File: src/rtl/gate_bist_pkg.sv
// Shared types and constants for the gate_bist self-test block.
package gate_bist_pkg;

    localparam int unsigned SETTLE_W = 4;

    typedef enum logic [1:0] {
        ST_IDLE   = 2'd0,
        ST_DRIVE  = 2'd1,
        ST_CHECK  = 2'd2,
        ST_FINISH = 2'd3
    } state_t;

endpackage

File: src/rtl/gate_bist_if.sv
// Control/result and gate-side signals of gate_bist, grouped as one bundle.
interface gate_bist_if #(
    parameter int unsigned N_IN = 2
);
    logic              start;
    logic              resp_i;
    logic [N_IN-1:0]   stim_o;
    logic              busy;
    logic              done;
    logic              pass;
    logic [N_IN:0]     err_cnt;
    logic [N_IN-1:0]   fail_idx;

    modport master (
        output start, resp_i,
        input  stim_o, busy, done, pass, err_cnt, fail_idx
    );

    modport slave (
        input  start, resp_i,
        output stim_o, busy, done, pass, err_cnt, fail_idx
    );
endinterface

File: src/rtl/gate_bist_seq.sv
// Pattern counter and per-pattern settle down-counter for gate_bist.
module gate_bist_seq
    import gate_bist_pkg::*;
#(
    parameter int unsigned N_IN   = 2,
    parameter int unsigned SETTLE = 1
) (
    input  logic            clk,
    input  logic            rst_n,
    input  logic            load,
    input  logic            adv,
    input  logic            drive,
    output logic [N_IN-1:0] pattern,
    output logic            last_pat,
    output logic            settle_zero
);
    localparam int unsigned          PAT_W  = N_IN + 1;
    localparam logic [PAT_W-1:0]     LAST   = PAT_W'((1 << N_IN) - 1);
    localparam logic [SETTLE_W-1:0]  RELOAD = SETTLE_W'(SETTLE);

    logic [PAT_W-1:0]    pat_q;
    logic [SETTLE_W-1:0] cnt_q;

    // One extra pattern bit keeps the terminal compare independent of wrap-around
    always_ff @(posedge clk or negedge rst_n) begin
        if (!rst_n) begin
            pat_q <= '0;
            cnt_q <= '0;
        end else if (load) begin
            pat_q <= '0;
            cnt_q <= RELOAD;
        end else if (adv) begin
            pat_q <= pat_q + PAT_W'(1);
            cnt_q <= RELOAD;
        end else if (drive && (cnt_q != '0)) begin
            cnt_q <= cnt_q - SETTLE_W'(1);
        end
    end

    assign pattern     = pat_q[N_IN-1:0];
    assign last_pat    = (pat_q == LAST);
    assign settle_zero = (cnt_q == '0);

endmodule

File: src/rtl/gate_bist.sv
// Self-test sequencer/checker for a small combinational gate.
// Build option GATE_BIST_STOP_ON_FAIL_EN: end the run at the first mismatch.
module gate_bist
    import gate_bist_pkg::*;
#(
    parameter int unsigned               N_IN      = 2,
    parameter logic [(1 << N_IN)-1:0]    EXP_TABLE = 4'b1000,
    parameter int unsigned               SETTLE    = 1
) (
    input  logic        clk,
    input  logic        rst_n,
    gate_bist_if.slave  bus
);
    localparam int unsigned ERR_W = N_IN + 1;

    state_t            state_q, state_d;
    logic              busy_q, busy_d;
    logic              done_q, done_d;
    logic              pass_q, pass_d;
    logic [ERR_W-1:0]  err_q, err_d;
    logic [N_IN-1:0]   fidx_q, fidx_d;

    logic              load, adv, drive;
    logic [N_IN-1:0]   pattern;
    logic              last_pat, settle_zero;
    logic              mismatch_c, finish_c;

    gate_bist_seq #(
        .N_IN   (N_IN),
        .SETTLE (SETTLE)
    ) u_seq (
        .clk         (clk),
        .rst_n       (rst_n),
        .load        (load),
        .adv         (adv),
        .drive       (drive),
        .pattern     (pattern),
        .last_pat    (last_pat),
        .settle_zero (settle_zero)
    );

    // Case inequality so an X/Z response is scored as a mismatch in simulation
    assign mismatch_c = (bus.resp_i !== EXP_TABLE[pattern]);

`ifdef GATE_BIST_STOP_ON_FAIL_EN
    assign finish_c = last_pat || mismatch_c;
`else
    assign finish_c = last_pat;
`endif

    always_ff @(posedge clk or negedge rst_n) begin
        if (!rst_n) begin
            state_q <= ST_IDLE;
            busy_q  <= 1'b0;
            done_q  <= 1'b0;
            pass_q  <= 1'b0;
            err_q   <= '0;
            fidx_q  <= '0;
        end else begin
            state_q <= state_d;
            busy_q  <= busy_d;
            done_q  <= done_d;
            pass_q  <= pass_d;
            err_q   <= err_d;
            fidx_q  <= fidx_d;
        end
    end

    always_comb begin
        state_d = state_q;
        busy_d  = busy_q;
        done_d  = 1'b0;
        pass_d  = pass_q;
        err_d   = err_q;
        fidx_d  = fidx_q;
        load    = 1'b0;
        adv     = 1'b0;
        drive   = 1'b0;

        unique case (state_q)
            ST_IDLE: begin
                if (bus.start) begin
                    state_d = ST_DRIVE;
                    busy_d  = 1'b1;
                    pass_d  = 1'b0;
                    err_d   = '0;
                    fidx_d  = '0;
                    load    = 1'b1;
                end
            end
            ST_DRIVE: begin
                drive = 1'b1;
                if (settle_zero) begin
                    state_d = ST_CHECK;
                end
            end
            ST_CHECK: begin
                if (mismatch_c) begin
                    err_d = err_q + ERR_W'(1);
                    if (err_q == '0) begin
                        fidx_d = pattern;
                    end
                end
                if (finish_c) begin
                    state_d = ST_FINISH;
                    busy_d  = 1'b0;
                    done_d  = 1'b1;
                    pass_d  = (err_d == '0);
                end else begin
                    state_d = ST_DRIVE;
                    adv     = 1'b1;
                end
            end
            ST_FINISH: begin
                // Clearing the pattern returns stim_o to 0 in the following cycle
                state_d = ST_IDLE;
                load    = 1'b1;
            end
            default: state_d = ST_IDLE;
        endcase
    end

    assign bus.stim_o   = pattern;
    assign bus.busy     = busy_q;
    assign bus.done     = done_q;
    assign bus.pass     = pass_q;
    assign bus.err_cnt  = err_q;
    assign bus.fail_idx = fidx_q;

endmodule

File: src/flat_wrapper.sv
// flat-port wrapper written by rule: the top's interface ports become plain ports
module gate_bist_flat import gate_bist_pkg::*;
#(
    parameter int unsigned               N_IN      = 2,
    parameter logic [(1 << N_IN)-1:0]    EXP_TABLE = 4'b1000,
    parameter int unsigned               SETTLE    = 1
)
  (clk, rst_n, bus_start, bus_resp_i, bus_stim_o, bus_busy, bus_done, bus_pass, bus_err_cnt, bus_fail_idx);
  gate_bist_if #(.N_IN(N_IN)) bus_i ();
  input  logic clk;
  input  logic rst_n;
  input wire logic [$bits(bus_i.start)-1:0] bus_start;
  input wire logic [$bits(bus_i.resp_i)-1:0] bus_resp_i;
  output wire logic [$bits(bus_i.stim_o)-1:0] bus_stim_o;
  output wire logic [$bits(bus_i.busy)-1:0] bus_busy;
  output wire logic [$bits(bus_i.done)-1:0] bus_done;
  output wire logic [$bits(bus_i.pass)-1:0] bus_pass;
  output wire logic [$bits(bus_i.err_cnt)-1:0] bus_err_cnt;
  output wire logic [$bits(bus_i.fail_idx)-1:0] bus_fail_idx;
  assign bus_i.start = bus_start;
  assign bus_i.resp_i = bus_resp_i;
  assign bus_stim_o = bus_i.stim_o;
  assign bus_busy = bus_i.busy;
  assign bus_done = bus_i.done;
  assign bus_pass = bus_i.pass;
  assign bus_err_cnt = bus_i.err_cnt;
  assign bus_fail_idx = bus_i.fail_idx;
  gate_bist #(.N_IN(N_IN), .EXP_TABLE(EXP_TABLE), .SETTLE(SETTLE)) u_core (.clk(clk), .rst_n(rst_n), .bus(bus_i));
endmodule
File: config.mk
export PLATFORM = ihp-sg13g2
export DESIGN_NAME = gate_bist_flat
export DESIGN_NICKNAME = d
export VERILOG_FILES = /design/src/rtl/gate_bist_pkg.sv /design/src/rtl/gate_bist_if.sv /design/src/rtl/gate_bist_seq.sv /design/src/rtl/gate_bist.sv /design/src/flat_wrapper.sv
export SDC_FILE = /design/constraint.sdc
export NUM_CORES = 1
export LEC_CHECK = 0
export BUFFER_PORTS_ARGS = -buffer_cell sg13g2_buf_4
export CAP_MARGIN = 30
export CELL_PAD_IN_SITES_DETAIL_PLACEMENT = 1
export CELL_PAD_IN_SITES_GLOBAL_PLACEMENT = 1
export CORE_UTILIZATION = 30
export DETAILED_ROUTE_END_ITERATION = 6
export PLACE_DENSITY_LB_ADDON = 0.25
export REMOVE_ABC_BUFFERS = 1
export SYNTH_ARGS = -nofsm -noshare
export SYNTH_HDL_FRONTEND = slang
export SYNTH_SLANG_ARGS = --single-unit
File: constraint.sdc
create_clock -name clk -period 2.6 [get_ports clk]
set_input_delay 0.13 -clock clk [delete_from_list [all_inputs] [get_ports clk]]
set_output_delay 0.13 -clock clk [all_outputs]
set_load 0.005 [all_outputs]
* Word-level counts from Yosys, hierarchy flattened *
Index checks and enable logic that the tools add are counted.

word-level totals
  register bits after elaboration = 17
  bits in latches = 0
  memory bits (writable) = 0
  bits in read-only memories = 0
  input port bits = 4
  word-level logic and storage cells = 67
  memories kept = 0

cells by class
  add/subtract/negate cells = 3
  $mul = 0
  div/mod/pow operators = 0
  magnitude comparators = 1
  equal/unequal tests = 10
  shifts and indexed selects = 0
  mux-type cells = 32
  bitwise logic cells = 0
  reduce and logical (&&, ||, !) cells = 13

operator list
  cell                   number
  $mux W3                5
  $mux W2                6
  $mux W4                3
  $mux W1                11
  $ne A2 B1 Y1 const B   4
  $pmux W2 S4            1
  $add A3 B1 Y3 const B  2
  $logic_not A3 Y1       2
  $pmux W1 S2            3
  $pmux W3 S2            1
  $eq A2 B2 Y1 const B   2
  $logic_not A4 Y1       1
  $pmux W2 S2            1
  $reduce_and A2 Y1      2
  $reduce_and A4 Y1      1
  $reduce_bool A2 Y1     2
  $reduce_bool A4 Y1     1
  $sub A4 B1 Y4 const B  1
  $eq A3 B2 Y1 const B   1
  $lt A2 B3 Y1 const B   1
  $reduce_and A3 Y1      1
  $reduce_bool A3 Y1     1
  $bmux W1 S2            1
  $eq A2 B1 Y1 const B   1
  4 further kinds        4

* Depth between registers and ports, before layout *
  depth in word-level cells = 8
  gate-level depth with buffers = 5

* Hierarchy *
From an unflattened synthesis, not the netlist that was laid out.

unflattened totals
  cells, all modules = 102
  area total of the unflattened synthesis = 1634.8 um2

by module, submodules not included
  module         instances  cells each  area each (um2)
  gate_bist      1          68          1023.3
  gate_bist_seq  1          34          611.5

* Worst setup path before layout *
OpenSTA, ideal clock, no wires.

  path type = reg-to-reg
  from = register u_core.u_seq.pat_q[0]
  to = register u_core.fidx_q[0] (netlist: u_core.bus.fail_idx[0])
  library setup time = 0.122 ns
  arrival time = 0.827 ns
  required time = 2.478 ns
  slack = 1.651 ns
  cell stages (with the launch flop) = 5
  period minus slack after synthesis = 0.949 ns
  path through = dfrbpq_1 nand2_2 xnor2_1 and3_1 mux2_1

between the ends
  cells in the longest elaborated chain, start to end = 5
  elaborated cells on any way between the ends = 8
  classes of those cells = 2 x eq/ne; 5 x mux; 1 x reduce/logical

RTL lines
  what                                RTL line             RTL
  from (decl)                         gate_bist_seq.sv:21  logic [PAT_W-1:0] pat_q;
  from (signal assigned)              gate_bist_seq.sv:33  pat_q <= pat_q + PAT_W'(1);
  $bmux W1 S2                         gate_bist.sv:43      assign mismatch_c = (bus.resp_i !== EXP_TABLE[pattern]);
  $mux W1 (implied by the code)       gate_bist.sv:43
  $nex A1 B1 Y1                       gate_bist.sv:43
  $ne A2 B1 Y1 (no source line)       -
  $reduce_and A4 Y1 (no source line)  -
  to (signal assigned)                gate_bist.sv:65      fidx_q <= fidx_d;
  to (decl)                           gate_bist.sv:21      logic [N_IN-1:0] fidx_q, fidx_d;

Several ways; a longest one is shown, not always the timed one. The select of a mux whose other input is x is not followed.
A chain may end at the register's enable or synchronous reset.

* Worst setup path in the final report *
Same ends and word-level chain as after synthesis.

==> summary.md <==
| Metric | Value |
|---|---|
| WL/cell | 25.9 um |
| Cts bufs inserted | 5 |
| Buffers added on ports | 13 |
| First-pass GRT wire length | 4700 um |
| ANT nets after route | 0 |
| Synth warn | 1 |
| RSZ-0062 raised after global routing | false |
| Tap Cells | 0 |
| Vias per cell | 6.03 |
| Cell taking the most area after synthesis | dfrbpq_1 |
| Startpoint Class | register |
| P&R area growth vs syn | 17.5% |
| DR pass1 iterations | 2 |
| Share of cells above drive strength 1 | 20.0% |
| Final hold slack | 135 ps |
| Post-Place Cell Area | 0.00173 mm^2 |
| Worst-path clk slew | 40 ps |
| Commonest cells post-synth | dfrbpq_1, nor2_1, nor2b_1 |
| Rows | 18 |
| Dpl cells | 102 |
| Sinks on Clock Net | 17 |
| Endpoint arrival time on the critical path | 1220 ps |
| Sw Share | 25.8% |
| Fin. max-slew vios | 0 |
| GRT overflow | 0 |
| Clk root buf | buf_4 |
| GRT Total Usage | 4.08% |
| H-tree levels | 2 |
| Number of max-cap violations | 0 |
| Residual DRC | 0 |
| Crit. End Element | register |
| Worst EP required | 2670 ps |
| Die height | 107 um |
| Setup CP Type | reg -> reg |
| Die Area | 0.0114 mm^2 |
| Drt total wl | 2850 um |
| Die Wd | 107 um |
| Most common flop cell mapped by yosys | dfrbpq_1 |
| CP max FO | 7 |
| Core area | 0.00483 mm^2 |
| Part of the power in registers | 57.9% |
| Switch Pwr | 220 uW |
| Clock Power Share | 16.2% |
| Max Fclk | 0.870 GHz |
| Final hold vios | 0 |
| Final setup TNS | 0 ps |
| FF-to-FF setup slack | 1450 ps |
| Synth Cell Area | 0.00154 mm^2 |
| IO Pins | 14 |
| Fin cells | 110 |
| Max-fanout violation count | 0 |
| Critical R2R Launch | u_core.u_seq.pat_q[0] |
| Synth Area per Inst | 17.3 um^2 |
| Worst-Margin Slew | 277 ps |
| CTS Buffer Depth | 2 |
| Design Area, Final | 0.00181 mm^2 |
| Dpl hpwl | 2210 um |
| Routed vias | 663 |
| Internal power | 633 uW |
| Antenna diodes | 0 |
| Seq/Total Area, Yosys | 53.9% |
| Number of hold buffers added after CTS | 0 |
| Post-cts sizing count | 0 |
| Yosys cell types | 25 |
| Final core occ | 37.5% |
| Synthesized instance count | 89 |
| Final period utilization | 44.2% |
| Post-CTS setup buffer count | 0 |
| Top cell type's share of synthesized area | 53.9% |
| Number of global-route vias before repair | 733 |
| Initial antenna violation count | 0 |
| DRT iter0 DRCs | 26 |
| Layout net count | 113 |
| Status | finished, final reports clean |
| PwrDens | 470 mW/mm^2 |
| # setup viols final | 0 |
| Pin count of the biggest net entering global routing | 9 |
| Worst r2r dst | u_core.bus.fail_idx[0] |
| R2R cell count | 4 |
| Post-route clock skew | 8.76 ps |
| Top-count cell post-synth | dfrbpq_1 |
| Synth top area cells | dfrbpq_1, nor2b_1, nor2_1 |
| Comb power frac | 25.9% |
| VDD IR max | 2840 uV |
| Slew headroom | 89.0% |
| FF+latch count, synth | 17 |
| Worst hold path type | in -> async |
| CTS tree | done |
| P_leak | 188 nW |
| Initial Utilization | 31.9% |
| Min cycle time layout | 1150 ps |
| Skew-Pair Late Insertion Delay | 190 ps |
| Routability congestion estimate | 0.477 |
[worst max-delay path: stages (launching register included)]
cell and delay, ps:
dfrbpq_1 270, nand2_2 110, xnor2_1 250, and3_1 220, mux2_1 170
[area by class of cell]
class,instances,area (um^2)
Fill cell,346,3020
Sequential cell,17,833
Multi-Input combinational cell,65,659
Timing Repair Buffer,17,218
Clock buffer,5,72.6
Clock inverter,3,16.3
Inverter,3,16.3
[worst max-delay path by stage]
| stage | end | start | slack (ps) | depth (start not counted) |
|---|---|---|---|---|
| 2_1_floorplan | u_core.bus.fail_idx[0] | u_core.u_seq.pat_q[0] | 1640 | 4 |
| 3_3_place_gp | u_core.bus.fail_idx[0] | u_core.u_seq.pat_q[0] | 1470 | 4 |
| 3_5_place_dp | u_core.bus.fail_idx[0] | u_core.u_seq.pat_q[0] | 1480 | 4 |
| 4_1_cts | u_core.bus.fail_idx[0] | u_core.u_seq.pat_q[0] | 1440 | 4 |
| 5_1_grt | u_core.u_seq.cnt_q[3] | u_core.state_q[1] | 1340 | 6 |
| 6_report | u_core.bus.fail_idx[0] | u_core.u_seq.pat_q[0] | 1450 | 4 |
[per-layer routing]
layer	wire (um)	track usage (%)	part of all wire, %
Metal2	1480	10.4	52
Metal3	1360	6.37	48
Metal4	11	0	0.39
Metal5	0	0	0
[flip-flops by register name, summed over array words and instances, names as in the netlist]
register,flops
u_core.u_seq.cnt_q,4
u_core.u_seq.pat_q,3
u_core.state_q,2
u_core.bus.done,1
u_core.bus.err_cnt,3
u_core.bus.fail_idx,2
u_core.bus.busy,1
u_core.bus.pass,1
[power groups by stage]
stage / combinational, mW / sequential, mW / clock [mW]
5_1_grt: 0.248 / 0.503 / 0.157
3_3_place_gp: 0.222 / 0.498 / 0
6_report: 0.221 / 0.494 / 0.139
3_5_place_dp: 0.224 / 0.498 / 0
2_1_floorplan: 0.130 / 0.491 / 0
4_1_cts: 0.225 / 0.495 / 0.144
[layout by cell type (no fill, tap or decap)]
| master | instances |
|---|---|
| nand4_1 | 2 |
| o21ai_1 | 5 |
| mux2_1 | 3 |
| nor3_1 | 4 |
| a21oi_1 | 6 |
| dfrbpq_1 | 17 |
| nor2_1 | 8 |
| buf_4 | 18 |
| nand2b_2 | 1 |
| nor2b_1 | 8 |
| nand2_1 | 5 |
| inv_1 | 6 |
| nand2_2 | 1 |
| nand3_1 | 4 |
| xnor2_1 | 2 |
| nand2b_1 | 4 |
| a22oi_1 | 1 |
| xor2_1 | 1 |
| a21o_1 | 4 |
| or3_2 | 1 |
| mux2_2 | 1 |
| and3_1 | 1 |
| and2_1 | 2 |
| nor4_1 | 1 |
| buf_1 | 4 |
[kinds of logic after synthesis]
family,count (synthesis),share of synthesized area [%]
simple gates,42,24.6
flops,17,53.9
mux,4,4.82
buf+inv,7,3.41
xor+xnor,3,2.82
compound gates,16,10.5
[stage by stage]
step	total power, mW	setup slack [ps]
6_report	0.853	1450
3_5_place_dp	0.722	1480
5_1_grt	0.908	1340
4_1_cts	0.864	1440
3_3_place_gp	0.720	1470
2_1_floorplan	0.621	1640
Power figures use the tool's default switching activity.
